`config.mk`:
```
export PLATFORM = asap7
export DESIGN_NAME = param_barrel_shift_seq
export DESIGN_NICKNAME = d
export VERILOG_FILES = /design/src/rtl/param_barrel_shift_seq.sv
export SDC_FILE = /design/constraint.sdc
export NUM_CORES = 1
export LEC_CHECK = 0
export ABC_CLOCK_PERIOD_IN_PS = 385
export BUFFER_PORTS_ARGS = -buffer_cell BUFx4_ASAP7_75t_R
export CORE_UTILIZATION = 45
export CORNER = TC
export DETAILED_ROUTE_END_ITERATION = 16
export GPL_TIMING_DRIVEN = 1
export PLACE_DENSITY = 0.75
export REMOVE_ABC_BUFFERS = 1
export SLEW_MARGIN = 20
export SYNTH_ARGS = -nofsm -noshare
export SYNTH_HDL_FRONTEND = slang
export SYNTH_SLANG_ARGS = --single-unit
```
`constraint.sdc`:
```
# times in ps, capacitances in fF
create_clock -name clk -period 385 [get_ports clk]
set_clock_uncertainty 5 [all_clocks]
set_input_delay 57.75 -clock clk [delete_from_list [all_inputs] [get_ports clk]]
set_output_delay 57.75 -clock clk [all_outputs]
set_load 1 [all_outputs]
```
`src/rtl/param_barrel_shift_seq.sv`:
```
// Multi-cycle shifter with five modes and configurable width and bits-per-cycle step.
// A start/busy/done handshake is provided, and enb stalls an operation in progress.
module param_barrel_shift_seq #(
  parameter int WIDTH = 16,
  parameter int AMT_W = 16,
  parameter int STEP  = 1
) (
  input  logic             clk,
  input  logic             rst,
  input  logic             enb,
  input  logic             start,
  input  logic [WIDTH-1:0] DATA,
  input  logic [AMT_W-1:0] SHIFT_VALUE,
  input  logic [2:0]       MODE,
  output logic             busy,
  output logic             done,
  output logic [WIDTH-1:0] Reg_Shift_Out
);

  localparam int CW = $clog2(WIDTH + 1);
  localparam int LW = $clog2(WIDTH);
  localparam int XW = (AMT_W > CW) ? AMT_W : CW;

  localparam logic [2:0] M_LSL = 3'b000;
  localparam logic [2:0] M_LSR = 3'b001;
  localparam logic [2:0] M_ASR = 3'b010;
  localparam logic [2:0] M_ROL = 3'b011;
  localparam logic [2:0] M_ROR = 3'b100;

  if (WIDTH < 4 || (WIDTH & (WIDTH - 1)) != 0 || STEP < 1 || STEP > WIDTH) begin : g_param_check
    $error("param_barrel_shift_seq: WIDTH must be a power of two >= 4 and STEP in 1..WIDTH");
  end

  typedef enum logic {IDLE, SHIFT} state_e;

  state_e           state_q, state_d;
  logic [WIDTH-1:0] work_q, work_d;
  logic [CW-1:0]    count_q, count_d;
  logic [2:0]       mode_q, mode_d;
  logic [WIDTH-1:0] result_q, result_d;
  logic             done_q, done_d;

  logic [XW-1:0]    amt_x;
  logic [CW-1:0]    n_in;
  logic [CW-1:0]    step_amt;
  logic [WIDTH-1:0] shifted;

  // Amount is widened before comparing so large values clamp instead of wrapping
  assign amt_x = XW'(SHIFT_VALUE);

  always_comb begin
    n_in = '0;
    case (MODE)
      M_LSL, M_LSR, M_ASR: n_in = (amt_x >= XW'(WIDTH)) ? CW'(WIDTH) : CW'(amt_x);
      M_ROL, M_ROR:        n_in = CW'(amt_x[LW-1:0]);
      default:             n_in = '0;
    endcase
  end

  assign step_amt = (count_q < CW'(STEP)) ? count_q : CW'(STEP);

  always_comb begin
    shifted = work_q;
    case (mode_q)
      M_LSL:   shifted = work_q << step_amt;
      M_LSR:   shifted = work_q >> step_amt;
      M_ASR:   shifted = $signed(work_q) >>> step_amt;
      M_ROL:   shifted = (work_q << step_amt) | (work_q >> (CW'(WIDTH) - step_amt));
      M_ROR:   shifted = (work_q >> step_amt) | (work_q << (CW'(WIDTH) - step_amt));
      default: shifted = work_q;
    endcase
  end

  // Zero-length operations complete straight from IDLE without entering SHIFT
  always_comb begin
    state_d  = state_q;
    work_d   = work_q;
    count_d  = count_q;
    mode_d   = mode_q;
    result_d = result_q;
    done_d   = 1'b0;
    case (state_q)
      IDLE: begin
        if (start) begin
          if (n_in == '0) begin
            result_d = DATA;
            done_d   = 1'b1;
          end else begin
            work_d  = DATA;
            count_d = n_in;
            mode_d  = MODE;
            state_d = SHIFT;
          end
        end
      end
      SHIFT: begin
        if (enb) begin
          work_d  = shifted;
          count_d = count_q - step_amt;
          if (count_q == step_amt) begin
            result_d = shifted;
            done_d   = 1'b1;
            state_d  = IDLE;
          end
        end
      end
      default: state_d = IDLE;
    endcase
  end

  always_ff @(posedge clk or negedge rst) begin
    if (!rst) begin
      state_q  <= IDLE;
      work_q   <= '0;
      count_q  <= '0;
      mode_q   <= '0;
      result_q <= '0;
      done_q   <= 1'b0;
    end else begin
      state_q  <= state_d;
      work_q   <= work_d;
      count_q  <= count_d;
      mode_q   <= mode_d;
      result_q <= result_d;
      done_q   <= done_d;
    end
  end

  assign busy          = (state_q == SHIFT);
  assign done          = done_q;
  assign Reg_Shift_Out = result_q;

endmodule

```
`asap7_excerpts/config.mk`:
```
# Some lines of asap7/config.mk
# A value set with ?= is a default, which the design's own settings replace.
export DONT_USE_CELLS          = *x1p*_ASAP7* *xp*_ASAP7*
export DONT_USE_CELLS          += SDF* ICG*
export MIN_ROUTING_LAYER       ?= M2
export MIN_CLK_ROUTING_LAYER   ?= M4
export MAX_ROUTING_LAYER       ?= M7
```
`asap7_excerpts/tech.lef`:
```
# Some lines of asap7/lef/asap7_tech_1x_201209.lef
LAYER M1
  TYPE ROUTING ;
  DIRECTION VERTICAL ;
  PITCH 0.036 ;
  WIDTH 0.018 ;
END M1
LAYER M2
  TYPE ROUTING ;
  DIRECTION HORIZONTAL ;
  WIDTH 0.018 ;
  PITCH 0.045 0.036 ;
END M2
LAYER M3
  TYPE ROUTING ;
  DIRECTION VERTICAL ;
  PITCH 0.036 ;
  WIDTH 0.018 ;
END M3
LAYER M4
  TYPE ROUTING ;
  DIRECTION HORIZONTAL ;
  PITCH 0.048 ;
  WIDTH 0.024 ;
END M4
LAYER M5
  TYPE ROUTING ;
  DIRECTION VERTICAL ;
  PITCH 0.048 ;
  WIDTH 0.024 ;
END M5
LAYER M6
  TYPE ROUTING ;
  DIRECTION HORIZONTAL ;
  PITCH 0.064 ;
  WIDTH 0.032 ;
END M6
LAYER M7
  TYPE ROUTING ;
  DIRECTION VERTICAL ;
  PITCH 0.064 ;
  WIDTH 0.032 ;
  TYPE ROUTING ;
  DIRECTION VERTICAL ;
END M7
# Some lines of asap7/lef/asap7sc7p5t_28_R_1x_220121a.lef
SITE asap7sc7p5t
  CLASS CORE ;
  SIZE 0.054 BY 0.270 ;
END asap7sc7p5t
```
`asap7_excerpts/setRC.tcl`:
```
# Some lines of asap7/setRC.tcl
# Resistance in kohm and capacitance in fF, per um of wire. Final timing uses extracted values instead.
set_layer_rc -layer M2 -resistance 4.62311E-02 -capacitance 1.84542E-01
set_layer_rc -layer M3 -resistance 3.63251E-02 -capacitance 1.53955E-01
set_layer_rc -layer M4 -resistance 2.03083E-02 -capacitance 1.89434E-01
set_layer_rc -layer M5 -resistance 1.93005E-02 -capacitance 1.71593E-01
set_layer_rc -layer M6 -resistance 1.18619E-02 -capacitance 1.76146E-01
set_layer_rc -layer M7 -resistance 1.25311E-02 -capacitance 1.47030E-01
set_wire_rc -signal -resistance 3.23151E-02 -capacitance 1.73323E-01
set_wire_rc -clock -resistance 5.13971E-02 -capacitance 1.44549E-01
```
`asap7_excerpts/cells.lib`:
```
/* Excerpt of the cell library that the flow read, with its values unchanged. It holds, for a
   selection of cell families, the type with the most instances after synthesis of the first run. It
   also covers part of the worst setup path after synthesis of the first run. Some of that path's
   arcs have their delay table, in full. Units and nominal conditions, the same in each file, are
   given once. Everything else is left out. */
/* asap7/lib/NLDM/asap7sc7p5t_INVBUF_RVT_TT_nldm_220122.lib.gz */
library (asap7sc7p5t_INVBUF_RVT_TT_nldm_211120) {
  delay_model : table_lookup;
  capacitive_load_unit (1,ff);
  leakage_power_unit : "1pW";
  time_unit : "1ps";
  voltage_unit : "1V";
  input_threshold_pct_fall : 50;
  input_threshold_pct_rise : 50;
  nom_temperature : 25;
  nom_voltage : 0.7;
  output_threshold_pct_fall : 50;
  output_threshold_pct_rise : 50;
  slew_lower_threshold_pct_fall : 10;
  slew_lower_threshold_pct_rise : 10;
  slew_upper_threshold_pct_fall : 90;
  slew_upper_threshold_pct_rise : 90;
  operating_conditions (PVT_0P7V_25C) {
    process : 1;
    temperature : 25;
    voltage : 0.7;
  }
  cell (INVx1_ASAP7_75t_R) {
    area : 0.04374;
    leakage_power () {
      value : 51.1588;
    }
    pin (Y) {
      direction : output;
      function : "!A";
    }
    pin (A) {
      direction : input;
      capacitance : 0.619928;
    }
  }
}
/* asap7/lib/NLDM/asap7sc7p5t_OA_RVT_TT_nldm_211120.lib.gz */
library (asap7sc7p5t_OA_RVT_TT_nldm_211120) {
  lu_table_template (delay_template_7x7_x1) {
    variable_1 : input_net_transition;
    variable_2 : total_output_net_capacitance;
  }
  cell (OAI21x1_ASAP7_75t_R) {
    area : 0.11664;
    leakage_power () {
      value : 140.085;
    }
    pin (Y) {
      direction : output;
      function : "(!A1 * !A2) + (!B)";
      timing () {
        related_pin : "A2";
        timing_sense : negative_unate;
        timing_type : combinational;
        cell_rise (delay_template_7x7_x1) {
          index_1 ("5, 10, 20, 40, 80, 160, 320");
          index_2 ("0.72, 1.44, 2.88, 5.76, 11.52, 23.04, 46.08");
          values ( \
            "10.3322, 13.1683, 18.7966, 29.9517, 52.2451, 96.7766, 185.788", \
            "11.6909, 14.5349, 20.1832, 31.3675, 53.6559, 98.1501, 187.188", \
            "14.1583, 17.2087, 22.8561, 34.0502, 56.3046, 100.952, 189.98", \
            "17.7709, 21.4119, 27.9083, 39.3948, 61.8334, 106.403, 195.057", \
            "22.9054, 27.3503, 35.5232, 49.1045, 72.5953, 117.166, 206.036", \
            "29.9966, 36.0839, 46.4939, 63.1631, 91.4179, 138.746, 228.205", \
            "40.5997, 48.6266, 61.9226, 83.4973, 119.041, 175.968, 270.975" \
          );
        }
      }
    }
    pin (A1) {
      direction : input;
      capacitance : 1.1124;
    }
    pin (A2) {
      direction : input;
      capacitance : 0.952497;
    }
    pin (B) {
      direction : input;
      capacitance : 1.25069;
    }
  }
}
/* asap7/lib/NLDM/asap7sc7p5t_SEQ_RVT_TT_nldm_220123.lib */
library (asap7sc7p5t_SEQ_RVT_TT_nldm_220123) {
  lu_table_template (delay_template_7x7) {
    variable_1 : input_net_transition;
    variable_2 : total_output_net_capacitance;
  }
  cell (DFFASRHQNx1_ASAP7_75t_R) {
    area : 0.37908;
    leakage_power () {
      value : 288.555;
    }
    pin (QN) {
      direction : output;
      function : "IQN";
      timing () {
        related_pin : "CLK";
        timing_sense : non_unate;
        timing_type : rising_edge;
        cell_rise (delay_template_7x7) {
          index_1 ("5, 10, 20, 40, 80, 160, 320");
          index_2 ("0.72, 1.44, 2.88, 5.76, 11.52, 23.04, 46.08");
          values ( \
            "51.286, 56.4726, 65.0016, 79.1087, 103.387, 149.391, 240.437", \
            "53.0107, 58.1956, 66.7304, 80.8384, 105.117, 151.12, 242.151", \
            "56.3661, 61.5683, 70.0939, 84.197, 108.496, 154.343, 245.679", \
            "61.9452, 67.1315, 75.668, 89.7751, 114.05, 160.054, 251.087", \
            "69.8395, 75.034, 83.5705, 97.6775, 121.97, 167.944, 259.157", \
            "80.5917, 85.7686, 94.3048, 108.414, 132.658, 178.637, 269.669", \
            "94.6007, 99.7828, 108.309, 122.414, 146.703, 192.672, 283.54" \
          );
        }
      }
    }
    pin (CLK) {
      direction : input;
      capacitance : 0.462899;
    }
    pin (D) {
      direction : input;
      capacitance : 0.561679;
    }
    pin (RESETN) {
      direction : input;
      capacitance : 0.73979;
    }
    pin (SETN) {
      direction : input;
      capacitance : 1.07945;
    }
    ff (IQN,IQNN) {
      clear : "!SETN";
      clocked_on : "CLK";
      next_state : "!D";
      preset : "!RESETN";
    }
  }
}
/* asap7/lib/NLDM/asap7sc7p5t_SIMPLE_RVT_TT_nldm_211120.lib.gz */
library (asap7sc7p5t_SIMPLE_RVT_TT_nldm_211120) {
  cell (OR4x1_ASAP7_75t_R) {
    area : 0.10206;
    leakage_power () {
      value : 88.8269;
    }
    pin (Y) {
      direction : output;
      function : "(A) + (B) + (C) + (D)";
    }
    pin (A) {
      direction : input;
      capacitance : 0.596175;
    }
    pin (B) {
      direction : input;
      capacitance : 0.551855;
    }
    pin (C) {
      direction : input;
      capacitance : 0.547777;
    }
    pin (D) {
      direction : input;
      capacitance : 0.567232;
    }
  }
}
```
# Yosys cells after proc, flatten, opt, wreduce, memory -nomap -nowiden
# Cells that the tools add are included.
# totals
reg_bits	42
out_inout_bits	18
word_cells	68
# classes
n_reduce_logical	8
n_shift	5
eq_ne	14
magnitude_cmp	2
mux	27
n_bitwise	4
add_sub_neg	2
# ops
op	n
$mux W16	7
$pmux W16 S5	1
$pmux W16 S2	2
$or A16 B16 Y16	2
$shl A16 B5 Y16	2
$shr A16 B5 Y16	2
$mux W5	5
$pmux W5 S2	2
$ge A16 B5 Y1 const B	1
$sshr A16 B5 Y16	1
$eq A3 B2 Y1 const B	4
$mux W1	8
$ne A2 B2 Y1 const B	4
$eq A3 B1 Y1 const B	2
$eq A3 B3 Y1 const B	2
$logic_not A3 Y1	2
$reduce_and A3 Y1	2
$eq A5 B5 Y1	1
$logic_not A5 Y1	1
$lt A5 B1 Y1 const B	1
$sub A5 B5 Y5	1
$sub A5 B5 Y5 const A	1
$pmux W1 S2	2
$reduce_and A4 Y1	1
4 further kinds	5

# Longest topological paths before layout
# Gate-level depths: netlist of the first run.
# depth
ltp_word	9
depth_mapped	7

# Worst setup path after synthesis of the first run
# Ideal clock, no wire load.
# synth_path
path_type	reg-to-reg
startpoint	register count_q[1]
endpoint	register work_q[10]
t_arrival_ps	266.2
synth_period_minus_slack_ps	299.7
path_buffers	1
stages_incl_launch_ff	7
required_time_ps	351.6
slack_ps	85.3
cell_sequence	DFFASRHQNx1 AND5x2 NOR2x1 BUFx3 OA21x2 AO32x1 OAI21x1
# synth_via
elab_chain_len	8
elab_cells_between_ends	13
# synth_rtl
item	line	source
start: declaration	38	logic [CW-1:0] count_q, count_d;
start signal: assignment	122	count_q <= count_d;
$lt A5 B1 Y1	60	assign step_amt = (count_q < CW'(STEP)) ? count_q : CW'(STEP);
$mux W5 (*)	60	
$sub A5 B5 Y5	68, 69	
$shl A16 B5 Y16 / $shr A16 B5 Y16 (equally long branches)	69, 68	
$or A16 B16 Y16 (on tied branches)	69, 68	
$pmux W16 S5 (*)	64	case (mode_q)
$mux W16 (*)	97	if (enb) begin
$pmux W16 S2 (*)	82	case (state_q)
end signal: assignment	121	work_q <= work_d;
end: declaration	37	logic [WIDTH-1:0] work_q, work_d;
# Every way passes the cells marked *; elsewhere a longest branch is shown, timed or not. The select of a mux whose other input is x is not followed.
# A chain may end at the register's enable or synchronous reset.

# Worst setup path in the final report of the first run
# layout_path
startpoint	register count_q[1]
endpoint	register work_q[1]
# The elaborated chain is that of the path after synthesis.

# Use of the excerpt's cells after synthesis of the first run
# synth_cells_by_type
cell_type	n	total_area_um2
DFFASRHQNx1	42	15.921
INVx1	38	1.662
OAI21x1	32	3.732
OR4x1	19	1.939
other types (34)	162	17.438
all cells	293	40.693

# Slew, load and delay along the worst setup path after synthesis of the first run
# Ideal clock, no wire load.
# synth_path_start
path_type	reg-to-reg
launch_clk_at_ps	0.0
# synth_arcs
cell_type	arc	edge_in_out	input_transition_ps	load_fF	cell_delay_ps
DFFASRHQNx1	CLK->QN	rise->rise	0.0	4.60	71.7
AND5x2	C->Y	rise->rise	53.6	5.58	56.7
NOR2x1	A->Y	rise->fall	34.8	4.34	31.2
BUFx3	A->Y	fall->fall	38.2	5.85	34.0
OA21x2	A2->Y	fall->fall	18.4	0.41	25.3
AO32x1	A2->Y	fall->fall	8.4	1.90	34.1
OAI21x1	A2->Y	fall->rise	19.6	0.56	13.4
# synth_capture
t_arrival_ps	266.2
required_time_ps	351.6
slack_ps	85.3

==> results.tsv, run 1 <==
stage	metric	value	unit
floorplan	pin_count	57	
clock_network	cts_setup_buffers	0	
global_route	first_global_vias	2999	
clock_network	cts_buffers	5	
synth	synthXorXnorAreaFrac	0.00788	
cells_and_area	drive_gt1_frac	0.328	
clock_network	hold_buffers	0	
worst_setup_path	cp_max_fo	16	
timing	grt_setup_unrepaired	false	
worst_setup_path	cp_data_required_time	415	ps
worst_setup_path	path_cells	AND5x2 -> NOR2x1 -> OA21x2 -> AO32x1 -> OAI21x1	
clock_network	cts_sinks	42	
timing	final_hold_viol_count	0	
synth	ys_ff_latch	42	
synth	synth_fa_ha_area_frac	0	
synth	synth_common_cells	DFFASRHQNx1, INVx1, OAI21x1	
cells_and_area	fillerInstances	463	
power_and_ir_drop	p_leak	0.0341	µW
drt	totalWireLength	846	µm
clock_network	clock_path_buffers	2	
synth	synth_top_cell_by_area	DFFASRHQNx1	
placement	gp_congestion	0.524	
synth	synthSimpleGateAreaFrac	0.257	
floorplan	initial_utilization	0.469	
floorplan	dieArea	132	µm²
worst_setup_path	cp-end-kind	flop	
global_route	grt_pass1_wl	1410	µm
timing	period_minus_slack	343	ps
drt	num_vias	3131	
cells_and_area	utilization	0.577	
worst_setup_path	cpPeakStageDelay	86	ps
cells_and_area	final_net_count	425	
global_route	grt_use_total	0.0795	
placement	dp_hpwl	629	µm
timing	fin_crit_sh	0.891	
worst_setup_path	path_buf_inv	0	
drt	wl_per_cell	1.86	µm
timing	setup_tns	0	ps
clock_network	clock_latency	55	ps
worst_setup_path	cp_slowest_cell	DFFASRHQNx1	
drt	drtAntennaViolNets	0	
drt	viasPerCell	6.88	
clock_network	htreeDepth	2	
synth	yosys_warnings	1	
clock_network	path_clk_slew	39	ps
power_and_ir_drop	vdd_ir_drop_max	4580	µV
synth	netlist.area_leader.share	0.391	
synth	ys_types	38	
worst_setup_path	cp.arrival	373	ps
synth	syn_area	40.7	µm²
worst_setup_path	critPathKind	reg -> reg	
timing	slew_headroom	0.600	
synth	dominantRegCellSynth	DFFASRHQNx1	
timing	max_clock_freq	2920	MHz
synth	synthArstFlopShare	1.00	
outcome	status	finished clean	
worst_setup_path	cp-start-kind	flop	
drt	drc	0	
worst_setup_path	crit_path_start	count_q[1]	
synth	syn_avg_cell_area	0.139	µm²
worst_setup_path	cpLargestDelayFamily	simple AND/OR/NAND/NOR gates	
cells_and_area	syn_to_final_growth	23.0	%
cells_and_area	ff_latch_area	15.9	µm²
synth	synth_compound_area_frac	0.258	
drt	drtPass1Iterations	4	
job	maxCapViolCount	0	
global_route	grt_max_degree	43	
synth	synth-seq-area-share	0.391	
worst_hold_path	hp-class	in -> async	
power_and_ir_drop	cellPowerDensity	17100	nW/µm²
floorplan	core	86.8	µm²
timing	worstMarginPinSlew	128	ps
timing	finalMaxSlewViolations	0	
cells_and_area	antenna_cells	0	
floorplan	num_rows	34	
clock_network	cts_resized	0	
synth	synthTopCellsByArea	DFFASRHQNx1, OAI21x1, NAND3x1	
clock_network	tritoncts	done	
floorplan	die_w	11.5	µm
clock_network	cts-root-buf	BUFx2	
synth	yosysMostFrequentCell	DFFASRHQNx1	
timing	setup_viol	0	
cells_and_area	multi_input_area	21.3	µm²
synth	synth_comb_area_leader	compound AO/OA/AOI/OAI gates	
synth	syn_inst	293	
floorplan	die_y	11.5	µm
global_route	gr-total-overflow	0	
worst_setup_path	r2r-start	count_q[1]	
placement	port_buffers	56	
drt	drtIter0Drc	123	
through the flow:
step / cell area, µm² / total power [µW] / hold slack [ps] / setup slack (ps) / cells
global route: 50.0 / 888 / 6.35 / 33.8 / 455
floorplan: 40.7 / 666 / 31.6 / -113 / 314
CTS: 50.0 / 855 / 8.54 / 47.0 / 455
finish: 50.0 / 854 / 7.34 / 42.0 / 455
detailed placement: 49.2 / 781 / 65.0 / 41.1 / 447
global placement: 49.2 / 774 / 65.2 / 46.2 / 447
layout by cell type (no fill, tap or decap), drive strengths merged, types with 2 or more instances in the layout:
cell type / count
AND2: 7
AND3: 4
AND4: 2
AO21: 8
AO22: 2
AO32: 17
AOI21: 3
BUF: 73
DFFASRHQN: 42
INV: 39
NAND2: 4
NAND3: 15
NOR2: 12
OA21: 19
OA22: 2
OAI21: 32
OR2: 16
OR3: 18
OR4: 19
TIEHI: 42
power by group:
group	internal, µW	leakage (µW)	total (µW)	switching, µW
registers	204	0.00701	260	56.1
logic	251	0.0262	516	265
clock network	35.3	0.000955	76.8	41.5
total	491	0.0341	854	363
registers in the layout, summed over array words and instances (netlist names):
register,count
count_q,5
done,1
mode_q,3
work_q,16
Reg_Shift_Out,16
busy,1
layer usage:
metal  global-route usage  wire, µm  part of all wire
M2                  0.180       306              0.36
M3                  0.160       408              0.48
M4                 0.0242        87              0.10
M5                 0.0247        43             0.051
M6                      0         0                 0
M7                      0         0                 0
path summary, 6_finish.rpt:
path	end	slack [ps]	cells after the start
max	work_q[1]	42	5
min	Reg_Shift_Out[9]	7	1
max reg2reg	work_q[1]	42	5
min reg2reg	Reg_Shift_Out[14]	63	3
max in group asynchronous	work_q[14]	331	1
min in group clk	mode_q[1]	22	2
kinds of logic after synthesis:
group                     count (synthesis)
AOI/OAI and AO/OA                        90
buffers and inverters                    59
xor gates and xnor gates                  2
DFF                                      42
and+or+nand+nor                          99
other                                     1
cell type report:
cell class	instances	share of cell area
well taps	68	0.0396
repair buffers	65	0.130
tie cells	42	0.0367
inverters	39	0.0344
flip-flops and latches	42	0.318
multi-input cells	191	0.425
clock buffers	8	0.0163
Power figures use the tool's default switching activity.
==> run 2: changes to the inputs <==
--- a/config.mk
+++ b/config.mk
@@ -7,11 +7,13 @@
 export LEC_CHECK = 0
 export ABC_CLOCK_PERIOD_IN_PS = 385
 export BUFFER_PORTS_ARGS = -buffer_cell BUFx4_ASAP7_75t_R
+export CELL_PAD_IN_SITES_DETAIL_PLACEMENT = 0
+export CELL_PAD_IN_SITES_GLOBAL_PLACEMENT = 1
 export CORE_UTILIZATION = 45
 export CORNER = TC
 export DETAILED_ROUTE_END_ITERATION = 16
 export GPL_TIMING_DRIVEN = 1
-export PLACE_DENSITY = 0.75
+export PLACE_DENSITY = 0.89
 export REMOVE_ABC_BUFFERS = 1
 export SLEW_MARGIN = 20
 export SYNTH_ARGS = -nofsm -noshare
==> run 2 against run 1 <==
Compared with the run above: critical path depth rose by 1; die area did not move; register-to-register slack improved by 11 ps; largest cell class unchanged; cell count did not move; clock-buffer cell count fell by 1; via count rose by 1.1%.
==> results.tsv, run 2 (same netlist as run 1, synthesis figures left out) <==
stage	metric	value	unit	change
floorplan	die_y	11.5	µm	unchanged
worst_setup_path	critPathKind	reg -> reg		
timing	setup_viol	0		unchanged
floorplan	dieArea	132	µm²	unchanged
floorplan	die_w	11.5	µm	unchanged
drt	drtIter0Drc	99		-20%
timing	holdWs	6.99	ps	-0.349 ps
timing	slew_headroom	0.575		-0.0253
cells_and_area	final_net_count	425		unchanged
floorplan	pin_count	57		unchanged
job	maxCapViolCount	0		unchanged
global_route	grt_use_total	0.0822		+0.00269
drt	num_vias	3164		+1.1%
placement	port_buffers	56		unchanged
clock_network	cts-root-buf	BUFx2		
power_and_ir_drop	p_leak	0.0345	µW	+0.94%
global_route	gr-total-overflow	0		unchanged
worst_setup_path	cp-end-kind	flop		
drt	totalWireLength	887	µm	+4.8%
clock_network	path_clk_slew	40	ps	about the same
global_route	grt_max_degree	43		unchanged
floorplan	num_rows	34		unchanged
cells_and_area	drive_gt1_frac	0.328		unchanged
floorplan	core	86.8	µm²	unchanged
worst_hold_path	hp-class	in -> async		
clock_network	hold_buffers	0		unchanged
worst_setup_path	cp_data_required_time	416	ps	about the same
timing	worstMarginPinSlew	136	ps	+8.11 ps
cells_and_area	syn_to_final_growth	23.2	%	
timing	final_hold_viol_count	0		unchanged
timing	grt_setup_unrepaired	false		
clock_network	clock_path_buffers	2		unchanged
power_and_ir_drop	p_clk_frac	0.093		+0.003
worst_setup_path	r2r-start	count_q[2]		
worst_setup_path	reg2reg_depth	6		+1
global_route	first_global_vias	3047		+1.6%
power_and_ir_drop	cellPowerDensity	17200	nW/µm²	+0.94%
timing	finalMaxSlewViolations	0		unchanged
drt	drtPass1Iterations	4		unchanged
drt	viasPerCell	6.95		+1.1%
worst_setup_path	cp_max_fo	17		+1
power_and_ir_drop	p_int	492	µW	+0.20%
worst_setup_path	cp-start-kind	flop		
timing	fin_crit_sh	0.862		-0.0294
clock_network	clock_latency	58	ps	+3 ps
placement	dp_hpwl	644	µm	+2.5%
placement	pre_cts_ws	60.3	ps	+19.2 ps
power_and_ir_drop	switching_share	0.430		+0.00520
power_and_ir_drop	vdd_ir_drop_max	4130	µV	-9.7%
clock_network	htreeDepth	2		unchanged
worst_setup_path	regToRegEndpoint	work_q[5]		
power_and_ir_drop	power	863	µW	+1.1%
clock_network	cts_setup_buffers	0		unchanged
clock_network	cts_buffers	5		unchanged
worst_setup_path	reg2reg_slack	53	ps	+11 ps
clock_network	tritoncts	done		
drt	wl_per_cell	1.95	µm	+4.8%
power_and_ir_drop	power.share.sequential	0.303		-0.002
power_and_ir_drop	p_comb_frac	0.604		about the same
cells_and_area	final_common_cell	BUFx4		
power_and_ir_drop	netSwitchingPower	371	µW	+2.4%
outcome	status	finished clean		
clock_network	cts_resized	0		unchanged
clock_network	cts_sinks	42		unchanged
drt	drtAntennaViolNets	0		unchanged
floorplan	initial_utilization	0.469		unchanged
worst_setup_path	cp.arrival	362	ps	-11 ps
timing	fin_ws	53.3	ps	+11.3 ps
timing	period_minus_slack	332	ps	-11.3 ps
global_route	grt_pass1_wl	1440	µm	+2.3%
timing	max_clock_freq	3010	MHz	+3.4%
placement	gp_congestion	0.573		+9.3%
drt	drc	0		unchanged
cells_and_area	utilization	0.578		+0.00101
cells_and_area	final_cell_mix	BUFx4, DFFASRHQNx1, TIEHIx1		
cells_and_area	antenna_cells	0		unchanged
==> run 2: power by group through the flow <==
| stage | registers [µW] | clock network (µW) | logic (µW) |
|---|---|---|---|
| floorplan | 263 | 0 | 403 |
| global placement | 264 | 0 | 514 |
| detailed placement | 265 | 0 | 520 |
| CTS | 260 | 80.9 | 521 |
| global route | 265 | 83.6 | 547 |
| finish | 261 | 80.4 | 522 |
==> run 2: worst max path at each step <==
stage / startpoint / slack [ps] / end / depth (start not counted)
after floorplan: busy / -113 / Reg_Shift_Out[15] / 6
after global placement: count_q[2] / 61 / Reg_Shift_Out[13] / 6
after detailed placement: count_q[2] / 60 / work_q[6] / 6
after CTS: count_q[2] / 58 / work_q[6] / 6
after global routing: count_q[2] / 47 / work_q[3] / 6
final: count_q[2] / 53 / work_q[5] / 6
==> run 2: layout make-up <==
cell class | count | area (µm²)
tap | 68 | 1.98
timing repair buffer | 65 | 6.56
tie | 42 | 1.84
clock inverter | 1 | 0.0729
multi-input combinational | 191 | 21.3
clock buffer | 7 | 0.773
sequential | 42 | 15.9
fill | 476 | 36.6
inverter | 39 | 1.72
==> run 2: per-stage QoR <==
stage          setup TNS [ps]  area, µm²  instances
2_1_floorplan           -1721       40.7        314
3_3_place_gp                0       49.3        447
3_5_place_dp                0       49.3        447
4_1_cts                     0       50.1        455
5_1_grt                     0       50.1        455
6_report                    0       50.1        455
==> run 2: critical path, stage by stage (launching register included) <==
cell,delay [ps]
DFFASRHQNx1,88
AND5x2,45
BUFx3,32
AO211x2,50
OR2x2,33
AO32x1,39
OAI21x1,15
==> run 2: layer usage <==
layer / GRT usage / wire [µm] / up-vias / part of all wire
M6: 0 / 0 / 0 / 0
M5: 0.0250 / 42 / 0 / 0.047
M2: 0.195 / 328 / 1720 / 0.37
M4: 0.0230 / 93 / 39 / 0.10
M7: 0 / 0 / - / 0
M1: - / - / 1183 / -
M3: 0.160 / 422 / 222 / 0.48
==> run 3: changes to the inputs <==
--- a/config.mk
+++ b/config.mk
@@ -5,7 +5,7 @@
 export SDC_FILE = /design/constraint.sdc
 export NUM_CORES = 1
 export LEC_CHECK = 0
-export ABC_CLOCK_PERIOD_IN_PS = 385
+export ABC_CLOCK_PERIOD_IN_PS = 420
 export BUFFER_PORTS_ARGS = -buffer_cell BUFx4_ASAP7_75t_R
 export CELL_PAD_IN_SITES_DETAIL_PLACEMENT = 0
 export CELL_PAD_IN_SITES_GLOBAL_PLACEMENT = 1
==> constraint.sdc (replaced) <==
# times in ps, capacitances in fF
create_clock -name clk -period 420 [get_ports clk]
set_clock_uncertainty 5 [all_clocks]
set_input_delay 63 -clock clk [delete_from_list [all_inputs] [get_ports clk]]
set_output_delay 63 -clock clk [all_outputs]
set_load 1 [all_outputs]
==> run 3 against run 2 <==
Compared with the run above: non-clock buffer count is 3 lower; fmax is 10% lower; worst hold slack better by 9.0 ps; core utilization is 0.67 points lower; register-to-register slack worse by 2 ps; setup slack worse by 2.1 ps; combinational power decreased by 11%; clock-buffer cell count unchanged; critical path type unchanged; critical endpoint is now work_q[1].
==> results.tsv, run 3 (same netlist as run 1, synthesis figures left out) <==
stage	metric	value	unit	change
worst_setup_path	path_buf_inv	0		-1
timing	finalMaxSlewViolations	0		unchanged
power_and_ir_drop	p_leak	0.0333	µW	-3.3%
worst_setup_path	crit_path_end	work_q[1]		
worst_setup_path	cpLargestDelayFamily	simple AND/OR/NAND/NOR gates		
cells_and_area	antenna_cells	0		unchanged
power_and_ir_drop	power	767	µW	-11%
cells_and_area	ff_latch_area	15.9	µm²	unchanged
worst_setup_path	critPathKind	reg -> reg		
floorplan	pin_count	57		unchanged
cells_and_area	syn_to_final_growth	21.7	%	
power_and_ir_drop	switching_share	0.436		+0.00585
global_route	first_global_vias	3082		+1.1%
timing	max_clock_freq	2710	MHz	-10%
global_route	grt_max_degree	43		unchanged
global_route	grt_use_total	0.0816		-0.000575
clock_network	path_clk_slew	38	ps	-2 ps
timing	worstMarginPinSlew	135	ps	-1.09 ps
clock_network	htreeDepth	2		unchanged
clock_network	cts_sinks	42		unchanged
global_route	gr-total-overflow	0		unchanged
floorplan	dieArea	132	µm²	unchanged
placement	dp_hpwl	627	µm	-2.7%
clock_network	cts-root-buf	BUFx2		
placement	port_buffers	56		unchanged
clock_network	cts_resized	0		unchanged
power_and_ir_drop	netSwitchingPower	334	µW	-10%
power_and_ir_drop	p_int	433	µW	-12%
worst_setup_path	worst-path-stages	5		-1
cells_and_area	utilization	0.571		-0.00672
floorplan	die_y	11.5	µm	unchanged
cells_and_area	fillerInstances	519		+9.0%
timing	fin_ws	51.2	ps	-2.07 ps
cells_and_area	multi_input_area	21.3	µm²	unchanged
worst_setup_path	cp_data_required_time	451	ps	+35 ps
floorplan	num_rows	34		unchanged
worst_setup_path	cp-end-kind	flop		
power_and_ir_drop	vdd_ir_drop_max	3380	µV	-18%
drt	drc	0		unchanged
worst_setup_path	path_cells	AND5x2 -> NOR2x1 -> OA21x2 -> AO32x1 -> OAI21x1		
clock_network	clock_path_buffers	2		unchanged
cells_and_area	drive_gt1_frac	0.323		-0.00525
cells_and_area	final_net_count	422		-0.71%
clock_network	clock_latency	56	ps	-2 ps
drt	num_vias	3136		-0.88%
timing	period_minus_slack	369	ps	+37.1 ps
cells_and_area	final_common_cell	BUFx4		
worst_setup_path	cp-start-kind	flop		
placement	gp_congestion	0.563		-1.7%
power_and_ir_drop	p_comb_frac	0.608		+0.004
drt	drtPass1Iterations	4		unchanged
drt	viasPerCell	6.94		-0.23%
timing	setup_viol	0		unchanged
worst_setup_path	crit_path_start	count_q[2]		
worst_hold_path	hp-class	in -> async		
clock_network	tritoncts	done		
worst_setup_path	regToRegEndpoint	work_q[1]		
worst_setup_path	cpPeakStageDelay	88	ps	about the same
worst_setup_path	r2r-start	count_q[2]		
drt	drtIter0Drc	94		-5.1%
power_and_ir_drop	cellPowerDensity	15500	nW/µm²	-10%
drt	totalWireLength	876	µm	-1.2%
global_route	grt_pass1_wl	1440	µm	-0.55%
floorplan	die_w	11.5	µm	unchanged
worst_setup_path	cp_slowest_cell	DFFASRHQNx1		
timing	fin_crit_sh	0.878		+0.0165
clock_network	cts_buffers	5		unchanged
cells_and_area	final_area	49.5	µm²	-1.2%
drt	wl_per_cell	1.94	µm	-0.58%
timing	final_hold_viol_count	0		unchanged
power_and_ir_drop	p_clk_frac	0.075		-0.018
clock_network	hold_buffers	0		unchanged
job	maxCapViolCount	0		unchanged
floorplan	initial_utilization	0.469		unchanged
timing	grt_setup_unrepaired	false		
worst_setup_path	cp.arrival	400	ps	+37 ps
placement	pre_cts_ws	58.8	ps	-1.55 ps
worst_setup_path	cp_max_fo	18		+1
floorplan	core	86.8	µm²	unchanged
timing	slew_headroom	0.578		+0.00341
clock_network	cts_setup_buffers	0		unchanged
cells_and_area	final_cell_mix	BUFx4, DFFASRHQNx1, TIEHIx1		
drt	drtAntennaViolNets	0		unchanged
placement	placed_area	49.0	µm²	-0.65%
outcome	status	finished clean		
worst_setup_path	reg2reg_depth	5		-1
power_and_ir_drop	power.share.sequential	0.318		+0.015
worst_setup_path	reg2reg_slack	51	ps	-2 ps
-- run 3: changes by cell type in the layout (fill, tap and decap cells not counted) --
cell / delta
BUFx3: -2
BUFx6f: -1
BUFx2: +2
BUFx10: -2
-- run 3: worst min path at each step --
| stage | endpoint | from | slack (ps) |
|---|---|---|---|
| 3_3_place_gp | Reg_Shift_Out[3] | Reg_Shift_Out[3] | 65 |
| 5_1_grt | Reg_Shift_Out[9] | rst | 15 |
| 2_1_floorplan | Reg_Shift_Out[0] | rst | 37 |
| 4_1_cts | Reg_Shift_Out[9] | rst | 16 |
| 3_5_place_dp | Reg_Shift_Out[9] | Reg_Shift_Out[9] | 66 |
| 6_report | Reg_Shift_Out[9] | rst | 16 |
-- run 3: layout make-up --
cell class,count,area share
inverter,39,0.0347
tie,42,0.0371
multi-input combinational,191,0.429
sequential,42,0.321
timing repair buffer,62,0.126
tap,68,0.0400
clock inverter,1,0.00147
clock buffer,7,0.0103
-- run 3: stage by stage --
step                      setup TNS (ps)  std cells  hold slack [ps]
after floorplan                     -976        314             36.8
after global placement                 0        444             65.2
after detailed placement               0        444             66.3
after CTS                              0        452             16.1
after global routing                   0        452             15.0
final                                  0        452             16.0
-- run 3: metal layers --
metal / GRT usage / vias to the layer above / wire length, µm
M1: - / 1177 / -
M2: 0.185 / 1702 / 333
M3: 0.164 / 211 / 419
M4: 0.0215 / 46 / 79
M5: 0.0284 / 0 / 44
M6: 0 / 0 / 0
M7: 0 / - / 0
-- run 3: worst register-to-register path, delay by kind of cell (launching register included) --
kind               cells  stage delay, ps
and+or+nand+nor        2             153
AOI/OAI and AO/OA      3             104
DFF                    1              88
-- run 3: power by group through the flow --
stage / Combinational, µW / Clock (µW) / Sequential, µW
3_5_place_dp: 466 / 0 / 247
4_1_cts: 467 / 57.6 / 243
6_report: 466 / 57.3 / 243
2_1_floorplan: 369 / 0 / 241
5_1_grt: 488 / 60.7 / 247
3_3_place_gp: 462 / 0 / 245
